==> config.mk <==
export PLATFORM = ihp-sg13g2
export DESIGN_NAME = mem_arbiter
export DESIGN_NICKNAME = d
export VERILOG_FILES = /design/src/rtl/mem_arbiter.sv
export SDC_FILE = /design/constraint.sdc
export NUM_CORES = 1
export LEC_CHECK = 0
export ABC_CLOCK_PERIOD_IN_PS = 900
export BUFFER_PORTS_ARGS = -buffer_cell sg13g2_buf_1
export CORE_MARGIN = 25
export CORE_UTILIZATION = 35
export DETAILED_ROUTE_END_ITERATION = 7
export MAX_ROUTING_LAYER = Metal4
export PLACE_DENSITY = 0.65
export SLEW_MARGIN = 20
export SYNTH_ARGS = -nofsm -noshare
export SYNTH_HDL_FRONTEND = slang
export SYNTH_SLANG_ARGS = --single-unit
==> constraint.sdc <==
create_clock -name clk -period 0.9 [get_ports clk]
set_clock_uncertainty 0.1 [all_clocks]
set_input_delay 0.09 -clock clk [delete_from_list [all_inputs] [get_ports clk]]
set_output_delay 0.09 -clock clk [all_outputs]
set_load 0.03 [all_outputs]
==> src/rtl/mem_arbiter.sv <==
// mem_arbiter: round-robin arbiter that lets a CPU (rq0) and a DMA loader (rq1)
// share one fixed-latency memory port. Only one transaction is in flight at a
// time: IDLE picks a winner and latches its request, ACCESS drives the memory
// for LAT cycles and captures the read data in its last cycle, and RESP returns
// a one-cycle ack plus the captured data to the winner.
// All outputs come straight from flops, so a reset drops them immediately.
module mem_arbiter #(
  parameter int N   = 64,  // data/address width in bits
  parameter int LAT = 1    // memory read latency in cycles, legal range 1..4
) (
  input  logic         clk,
  input  logic         reset,         // asynchronous, active-low
  // requester 0 (CPU)
  input  logic         rq0_req,
  input  logic [1:0]   rq0_memwrite,
  input  logic         rq0_dword,
  input  logic [N-1:0] rq0_adr,
  input  logic [N-1:0] rq0_wdata,
  output logic         rq0_ack,
  output logic [N-1:0] rq0_rdata,
  // requester 1 (DMA loader)
  input  logic         rq1_req,
  input  logic [1:0]   rq1_memwrite,
  input  logic         rq1_dword,
  input  logic [N-1:0] rq1_adr,
  input  logic [N-1:0] rq1_wdata,
  output logic         rq1_ack,
  output logic [N-1:0] rq1_rdata,
  // memory side
  output logic         mem_en,
  output logic [N-1:0] mem_adr,
  output logic [N-1:0] mem_wdata,
  output logic [1:0]   mem_memwrite,
  output logic         mem_dword,
  input  logic [N-1:0] mem_rdata,
  // status
  output logic         owner,
  output logic         busy
);

  localparam logic [1:0] ST_IDLE   = 2'd0;
  localparam logic [1:0] ST_ACCESS = 2'd1;
  localparam logic [1:0] ST_RESP   = 2'd2;

  // The counter is loaded on grant and counts down to zero across ACCESS.
  localparam logic [1:0] CNT_INIT = 2'(LAT - 1);

  // control state
  logic [1:0]   state_q, state_d;
  logic [1:0]   cnt_q, cnt_d;
  logic         ptr_q, ptr_d;      // requester served last
  logic         owner_q, owner_d;

  // latched transaction and captured read data
  logic [1:0]   memwrite_q, memwrite_d;
  logic         dword_q, dword_d;
  logic [N-1:0] adr_q, adr_d;
  logic [N-1:0] wdata_q, wdata_d;
  logic [N-1:0] rdata_q, rdata_d;

  // registered outputs
  logic         mem_en_q, mem_en_d;
  logic [1:0]   mem_memwrite_q, mem_memwrite_d;
  logic         ack0_q, ack0_d;
  logic         ack1_q, ack1_d;
  logic         busy_q, busy_d;

  // arbitration helpers
  logic         any_req_s;
  logic         win_s;

  // Round-robin choice: a lone requester wins; on a tie the one not served last wins.
  always_comb begin
    any_req_s = rq0_req | rq1_req;
    if (rq0_req && rq1_req) begin
      win_s = ~ptr_q;
    end else if (rq1_req) begin
      win_s = 1'b1;
    end else begin
      win_s = 1'b0;
    end
  end

  // Next-state logic: grant and latch in IDLE, count down in ACCESS, one RESP cycle.
  always_comb begin
    state_d    = state_q;
    cnt_d      = cnt_q;
    ptr_d      = ptr_q;
    owner_d    = owner_q;
    memwrite_d = memwrite_q;
    dword_d    = dword_q;
    adr_d      = adr_q;
    wdata_d    = wdata_q;
    rdata_d    = rdata_q;
    case (state_q)
      ST_IDLE: begin
        if (any_req_s) begin
          state_d = ST_ACCESS;
          cnt_d   = CNT_INIT;
          ptr_d   = win_s;
          owner_d = win_s;
          if (win_s) begin
            memwrite_d = rq1_memwrite;
            dword_d    = rq1_dword;
            adr_d      = rq1_adr;
            wdata_d    = rq1_wdata;
          end else begin
            memwrite_d = rq0_memwrite;
            dword_d    = rq0_dword;
            adr_d      = rq0_adr;
            wdata_d    = rq0_wdata;
          end
        end else begin
          state_d = ST_IDLE;
        end
      end
      ST_ACCESS: begin
        if (cnt_q == 2'd0) begin
          rdata_d = mem_rdata;
          state_d = ST_RESP;
        end else begin
          cnt_d = cnt_q - 2'd1;
        end
      end
      ST_RESP: begin
        state_d = ST_IDLE;
      end
      default: begin
        state_d = ST_IDLE;
      end
    endcase
  end

  // Output decode from the next state so every output leaves a flop.
  always_comb begin
    mem_en_d = (state_d == ST_ACCESS);
    // The write class is presented only in the first ACCESS cycle.
    if ((state_q == ST_IDLE) && (state_d == ST_ACCESS)) begin
      mem_memwrite_d = memwrite_d;
    end else begin
      mem_memwrite_d = 2'b00;
    end
    ack0_d = (state_d == ST_RESP) && (owner_d == 1'b0);
    ack1_d = (state_d == ST_RESP) && (owner_d == 1'b1);
    busy_d = (state_d != ST_IDLE);
  end

  // Control registers; after reset the CPU wins the first tie (ptr=1).
  always_ff @(posedge clk or negedge reset) begin
    if (!reset) begin
      state_q <= ST_IDLE;
      cnt_q   <= 2'd0;
      ptr_q   <= 1'b1;
      owner_q <= 1'b0;
    end else begin
      state_q <= state_d;
      cnt_q   <= cnt_d;
      ptr_q   <= ptr_d;
      owner_q <= owner_d;
    end
  end

  // Latched request fields and captured read data.
  always_ff @(posedge clk or negedge reset) begin
    if (!reset) begin
      memwrite_q <= 2'b00;
      dword_q    <= 1'b0;
      adr_q      <= '0;
      wdata_q    <= '0;
      rdata_q    <= '0;
    end else begin
      memwrite_q <= memwrite_d;
      dword_q    <= dword_d;
      adr_q      <= adr_d;
      wdata_q    <= wdata_d;
      rdata_q    <= rdata_d;
    end
  end

  // Output registers; reset clears strobes and acks at once, aborting any access.
  always_ff @(posedge clk or negedge reset) begin
    if (!reset) begin
      mem_en_q       <= 1'b0;
      mem_memwrite_q <= 2'b00;
      ack0_q         <= 1'b0;
      ack1_q         <= 1'b0;
      busy_q         <= 1'b0;
    end else begin
      mem_en_q       <= mem_en_d;
      mem_memwrite_q <= mem_memwrite_d;
      ack0_q         <= ack0_d;
      ack1_q         <= ack1_d;
      busy_q         <= busy_d;
    end
  end

  assign rq0_ack      = ack0_q;
  assign rq1_ack      = ack1_q;
  assign rq0_rdata    = rdata_q;
  assign rq1_rdata    = rdata_q;
  assign mem_en       = mem_en_q;
  assign mem_memwrite = mem_memwrite_q;
  assign mem_adr      = adr_q;
  assign mem_wdata    = wdata_q;
  assign mem_dword    = dword_q;
  assign owner        = owner_q;
  assign busy         = busy_q;

endmodule

==> impl_results.md, run 1 <==
- Status: finished with violations
- Critical path endpoint category: flip-flop
- I/O pin cnt: 594
- VDD IR max: 22,140 uV
- Setup violators final: 201
- Crit start category: flip-flop
- Max Cap Violations: 0
- Global Route Usage Sum: 0.1750
- Setup ws final: -0.2690 ns
- Pins Over Slew Limit: 0
- Fmax: 855.5 MHz
- Post-Syn Nets: 1,472
- PwrDens: 1598 nW/um2
- Final Hold Slack: 0.03759 ns
- Critical path's most frequent cell: buf_8
- Leak pwr: 1679 nW
- Setup TNS: -36.86 ns
- Crit path max-delay cell type: dfrbpq_2
- Max-fanout violation count: 0
- Cell count after synthesis: 1,142
- HPWL after DPL: 59,770 um
- Worst-path clk slew: 0.03 ns
- Die width: 288.5 um
- Period minus WS final: 1.169 ns
- Row count: 62
- Delay-heaviest family, CP: buffers and inverters
- Mean post-synth cell area: 17.44 um2
- CORE AREA: 55,680 um2
- DRC: 0
- Crit path DAT: 1.23 ns
- TritonCTS clock tree: done
- Ant diodes: 0
- DR iter-0 viols: 1,446
- First-pass detailed-route iteration total: 7
- Failing checks: negative setup slack
- Number of distinct library cells after synthesis: 26
- IO buf count: 593
- Initial core utilization: 0.3576
- Fillcell total: 2,300
- Largest area contributor in the netlist: dfrbpq_1
- Worst Path Max Fanout: 8
- Grt total ovfl: 0
- Chip Height: 288.5 um
- Synth Cell Area: 19,910 um2
- FF+latch count, synth: 204
- Hold Path Class: input port to flip-flop
- Largest cells by area after synthesis: dfrbpq_1 50%, a221oi_1 9.4%, a22oi_1 7.0%, o21ai_1 6.1%, and2_1 5.9%
- Worst slew margin: 0.8868
- Routed WL: 89,530 um
- Critical path cell sequence: or2_1 -> buf_8 -> buf_8 -> buf_1 -> a221oi_1 -> a22oi_1
- RSZ-0062 raised after global routing: yes
- Req. time, crit path: 0.96 ns
- Vias per cell: 6.416
- Yosys top cell area share: 0.5020
- Vias: 14,390
- Setup CP Type: flip-flop to flip-flop
- Crit path largest cell delay: 0.20 ns
- Initial antenna violation count: 0
- First-pass GRT wire length: 120,400 um
- Worst-Margin Slew: 0.2838 ns
- Most common cell after layout, fill and taps aside: buf_1
- Largest net degree at the start of global routing: 9
- Max Root-Sink Buffers: 3
- Area Overhead vs Synth: 85.39%
- Hold Fails Final Rpt: 0
- Wire per inst: 39.91 um
- Register area: 10,070 um2
- DIE AREA: 83,240 um2
- Area of the multi-input gates: 7131 um2
- Number of global-route vias before repair: 14,140
- Share of cells above drive strength 1: 0.2590
- Most frequent cells in the layout: 453 x buf_1, 310 x dlygate4sd3_1, 222 x buf_2
- Number of buffers and inverters on the critical path: 3
- Ys Warns: 1
- Clock Sinks: 204
- GP Congestion: 0.7500
- Post-synthesis sequential area ratio: 0.5020
- Well-Tap Cells: 0
- Routed Antenna Nets: 0
- Clock latency on the worst-skew pair: 0.31 ns
- CTS buffer count: 31
- CTS HTree Levels: 2
- Tcrit/Tclk final: 1.299
- Root buffer cell: buf_8
- Final layout net count: 2,572
-- kinds of logic (layout without fill, tap and decap cells) --
kind of cell	after synthesis	after routing	share of synthesized area
multiplexers	64	64	0.05833
AND/OR/NAND/NOR	153	153	0.06964
flip-flops	204	204	0.5020
AO/OA/AOI/OAI	398	398	0.2284
buffers and inverters	323	1424	0.1416
-- through the flow --
step | utilization | cells | power, mW | setup WS, ns | instance area [um2]
after floorplan | - | 1142 | 33.83 | -0.1084 | 20470
after global placement | 0.4770 | 1865 | 40.41 | -0.2717 | 26560
after detailed placement | 0.4778 | 1871 | 40.75 | -0.5043 | 26600
after CTS | 0.6316 | 2234 | 53.81 | -0.2220 | 35170
after global routing | 0.6629 | 2243 | 60.87 | -0.3200 | 36910
final | 0.6629 | 2243 | 58.98 | -0.2690 | 36910
-- cell type report --
type / instances / area share
timing repair buffer: 1258 / 0.4765
sequential: 204 / 0.2727
multi-input combinational: 615 / 0.1932
clock buffer: 33 / 0.03760
inverter: 132 / 0.01966
clock inverter: 1 / 0.0002949
-- worst register-to-register path: stages, from the launching register on --
cell,delay [ns]
dfrbpq_2,0.20
or2_1,0.16
buf_8,0.13
buf_8,0.10
buf_1,0.08
a221oi_1,0.13
a22oi_1,0.12
-- where the power goes --
group | switching [mW] | internal (mW)
Clock | 2.89 | 4.91
Combinational | 14.7 | 15.6
Sequential | 2.35 | 18.5
-- per-layer routing --
layer,track usage,vias to the layer above,wire (um)
Metal4,0.01789,0,8160
Metal5,-,-,0
Metal2,0.3357,7077,48360
Metal3,0.1721,894,33010
Metal1,-,6420,-
-- cells in the mapped netlist, drive strengths merged --
master and number:
and3 1, buf 191, a21o 1, nor2 6
a22oi 129, nand2 4, nand3 3, nor3 1
dfrbpq 204, a221oi 129, nor2b 2, nand2b 4
o21ai 134, inv 132, mux2 64, or2 2
and2 130, a21oi 5
-- state kept, by name, summed over array words and instances, names as in the netlist, 2 cells and up --
signal,count
mem_adr,64
state_q,2
cnt_q,2
rq0_rdata,64
mem_memwrite,2
mem_wdata,64
-- worst paths after layout --
kind	depth (start not counted)	to	slack [ns]	from
worst max-delay path	6	mem_adr[39]$_DFFE_PN0P_	-0.27	state_q[0]$_DFF_PN0_
worst min-delay path	4	mem_wdata[8]$_DFFE_PN0P_	0.04	rq1_wdata[8]
worst max register to register	6	mem_adr[39]$_DFFE_PN0P_	-0.27	state_q[0]$_DFF_PN0_
worst min register to register	2	mem_adr[14]$_DFFE_PN0P_	0.20	mem_adr[14]$_DFFE_PN0P_
max in group asynchronous	5	rq0_rdata[54]$_DFFE_PN0P_	0.04	reset
min in group asynchronous	2	rq0_rdata[46]$_DFFE_PN0P_	0.09	reset
-- what timing repair did --
| item | in CTS | in global routing |
|---|---|---|
| hold buffers | 310 | 0 |
| setup buffers | 19 | 17 |
| pin swaps | 70 | 59 |
| setup endpoints to repair | 287 | 419 |
| resized for setup | 249 | 356 |
| hold endpoints to repair | 197 | 0 |
No activity file was read; power rests on OpenSTA's default activity.
==> run 2: changes to the inputs <==
--- a/config.mk
+++ b/config.mk
@@ -7,6 +7,7 @@
 export LEC_CHECK = 0
 export ABC_CLOCK_PERIOD_IN_PS = 900
 export BUFFER_PORTS_ARGS = -buffer_cell sg13g2_buf_1
+export CORE_ASPECT_RATIO = 1.75
 export CORE_MARGIN = 25
 export CORE_UTILIZATION = 35
 export DETAILED_ROUTE_END_ITERATION = 7
==> run 2 against run 1 <==
  * The run still ends with negative setup slack unresolved
  * Worst setup slack got worse by 0.028 ns
  * Register-to-register slack got worse by 0.03 ns
  * Combinational power fell by 17%
  * Sequential share of layout area rose by 2.8 points
  * Maximum frequency fell by 2.4%
  * Cell count fell by 5.3%
  * Critical endpoint is now mem_adr[51]$_DFFE_PN0P_
  * Highest routed layer unchanged
==> impl_results.md, run 2 (synthesis gave the netlist of run 1 again) <==
- Clock latency on the worst-skew pair: 0.25 ns (was 0.31 ns)
- Share of cells above drive strength 1: 0.1577 (was 0.2590)
- Row count: 83 (was 62)
- Crit path largest cell delay: 0.19 ns (was 0.20 ns)
- Vias: 13,100 (was 14,390)
- Status: finished with violations (unchanged)
- R2R depth: 7 (was 6)
- Pins Over Slew Limit: 0 (unchanged)
- Chip Height: 365.5 um (was 288.5 um)
- First-pass GRT wire length: 106,300 um (was 120,400 um)
- Hold Path Class: input port to flip-flop (unchanged)
- Ant diodes: 0 (unchanged)
- I/O pin cnt: 594 (unchanged)
- Non-Filler Instances: 2,124 (was 2,243)
- Wire per inst: 35.58 um (was 39.91 um)
- Number of global-route vias before repair: 13,020 (was 14,140)
- Post-Place Cells: 1,868 (was 1,871)
- Crit path DAT: 1.21 ns (was 1.23 ns)
- Grt total ovfl: 0 (unchanged)
- Most common cell after layout, fill and taps aside: buf_1 (unchanged)
- Global Route Usage Sum: 0.1552 (was 0.1750)
- First-pass detailed-route iteration total: 4 (was 7)
- Failing checks: negative setup slack (unchanged)
- Period minus WS final: 1.197 ns (was 1.169 ns)
- Tcrit/Tclk final: 1.330 (was 1.299)
- CTS HTree Levels: 2 (unchanged)
- Initial core utilization: 0.3535 (was 0.3576)
- Hold path depth: 4 (unchanged)
- Largest net degree at the start of global routing: 9 (unchanged)
- Setup ws final: -0.2974 ns (was -0.2690 ns)
- Routed Antenna Nets: 0 (unchanged)
- Crit start category: flip-flop (unchanged)
- CORE AREA: 56,320 um2 (was 55,680 um2)
- RSZ-0062 raised after global routing: yes (unchanged)
- Worst-Margin Slew: 0.2405 ns (was 0.2838 ns)
- Critical path's most frequent cell: buf_8 (unchanged)
- Fin util: 0.5912 (was 0.6629)
- Initial antenna violation count: 0 (unchanged)
- Crit path max-delay cell type: dfrbpq_2 (unchanged)
- GP Congestion: 0.7884 (was 0.7500)
- TritonCTS clock tree: done (unchanged)
- Well-Tap Cells: 0 (unchanged)
- Final non-filler cell area: 33,300 um2 (was 36,910 um2)
- Placed inst area: 26,610 um2 (was 26,600 um2)
- Fmax: 835.1 MHz (was 855.5 MHz)
- Setup violators final: 204 (was 201)
- Root buffer cell: buf_16 (was buf_8)
- Max Root-Sink Buffers: 3 (unchanged)
- DR iter-0 viols: 1,037 (was 1,446)
- Critical path endpoint category: flip-flop (unchanged)
- Area Overhead vs Synth: 67.24% (was 85.39%)
- Leak pwr: 1833 nW (was 1679 nW)
- Clock Sinks: 204 (unchanged)
- Req. time, crit path: 0.91 ns (was 0.96 ns)
- VDD IR max: 37,130 uV (was 22,140 uV)
- Worst Path Max Fanout: 7 (was 8)
- Setup CP Type: flip-flop to flip-flop (unchanged)
- Critical path cell sequence: nand2b_2 -> buf_8 -> buf_16 -> buf_1 -> buf_8 -> a221oi_1 -> a22oi_1 (was or2_1 -> buf_8 -> buf_8 -> buf_1 -> a221oi_1 -> a22oi_1)
- Vias per cell: 6.167 (was 6.416)
- PwrDens: 1610 nW/um2 (was 1598 nW/um2)
- DRC: 0 (unchanged)
- Most frequent cells in the layout: 661 x buf_1, 201 x dfrbpq_1, 197 x dlygate4sd3_1 (was 453 x buf_1, 310 x dlygate4sd3_1, 222 x buf_2)
- CTS buffer count: 31 (unchanged)
- Final layout net count: 2,453 (was 2,572)
- Fillcell total: 2,653 (was 2,300)
- DIE AREA: 84,180 um2 (was 83,240 um2)
- Routed WL: 75,560 um (was 89,530 um)
- HPWL after DPL: 57,680 um (was 59,770 um)
- IO buf count: 593 (unchanged)
- Hold Fails Final Rpt: 0 (unchanged)
- Die width: 230.3 um (was 288.5 um)
- Worst-path clk slew: 0.03 ns (about the same)
- Max-fanout violation count: 0 (unchanged)
- Worst slew margin: 0.9041 (was 0.8868)
- Max Cap Violations: 0 (unchanged)
==> run 2: per-stage QoR <==
| stage | setup TNS (ns) | worst slack, ns | hold WS (ns) | power, mW |
|---|---|---|---|---|
| CTS | -35.59 | -0.2220 | 0.003459 | 51.28 |
| finish | -36.63 | -0.2974 | 0.04606 | 53.61 |
| detailed placement | -48.65 | -0.4366 | 0.1666 | 40.29 |
| global placement | -41.22 | -0.3072 | 0.1657 | 39.90 |
| floorplan | -13.64 | -0.1084 | 0.08701 | 33.83 |
| global route | -47.67 | -0.3378 | 0.01103 | 55.67 |
==> run 2: what timing repair did <==
item | in CTS | in global routing
endpoints found under the hold margin | 195 | 0
pin swaps | 59 | 52
endpoints found under the setup margin | 204 | 225
hold buffers | 197 | 0
gates resized for setup | 99 | 88
setup buffers | 10 | 18
==> run 2: critical path: cells and delay by family (launching register included) <==
kind,cells,cell delay [ns]
AO/OA/AOI/OAI,2,0.27
buffers and inverters,4,0.36
flip-flops,1,0.19
AND/OR/NAND/NOR,1,0.13
==> run 2: layout make-up <==
class / instances / area (um2) / share of cell area
Multi-Input combinational cell: 615 / 7156 / 0.2149
Sequential cell: 204 / 9999 / 0.3003
Timing Repair Buffer: 1139 / 13920 / 0.4179
Clock inverter: 1 / 10.89 / 0.0003269
Inverter: 132 / 720.3 / 0.02163
Clock buffer: 33 / 1497 / 0.04495
==> run 2: path summary, 6_finish.rpt <==
| check | from | endpoint | slack [ns] |
|---|---|---|---|
| max in group asynchronous | reset | mem_memwrite[0]$_DFF_PN0_ | 0.20 |
| max | ptr_q$_DFFE_PN1P_ | mem_adr[51]$_DFFE_PN0P_ | -0.30 |
| max reg2reg | ptr_q$_DFFE_PN1P_ | mem_adr[51]$_DFFE_PN0P_ | -0.30 |
| min in group asynchronous | reset | rq0_rdata[21]$_DFFE_PN0P_ | 0.15 |
| min | rq1_adr[1] | mem_adr[1]$_DFFE_PN0P_ | 0.05 |
| min reg2reg | mem_adr[1]$_DFFE_PN0P_ | mem_adr[1]$_DFFE_PN0P_ | 0.19 |
==> run 2: routing by layer <==
metal,global-route usage,up-vias,wire length [um]
Metal1,-,6193,-
Metal2,0.2908,6273,39080
Metal3,0.1654,633,32070
Metal4,0.006965,0,4411
Metal5,-,-,0
==> run 2: report_power, final <==
part | switching [mW] | total [mW] | internal [mW]
sequential | 1.94 | 20.3 | 18.4
combinational | 13.6 | 25.2 | 11.6
clock | 2.77 | 8.11 | 5.34
total | 18.3 | 53.6 | 35.3
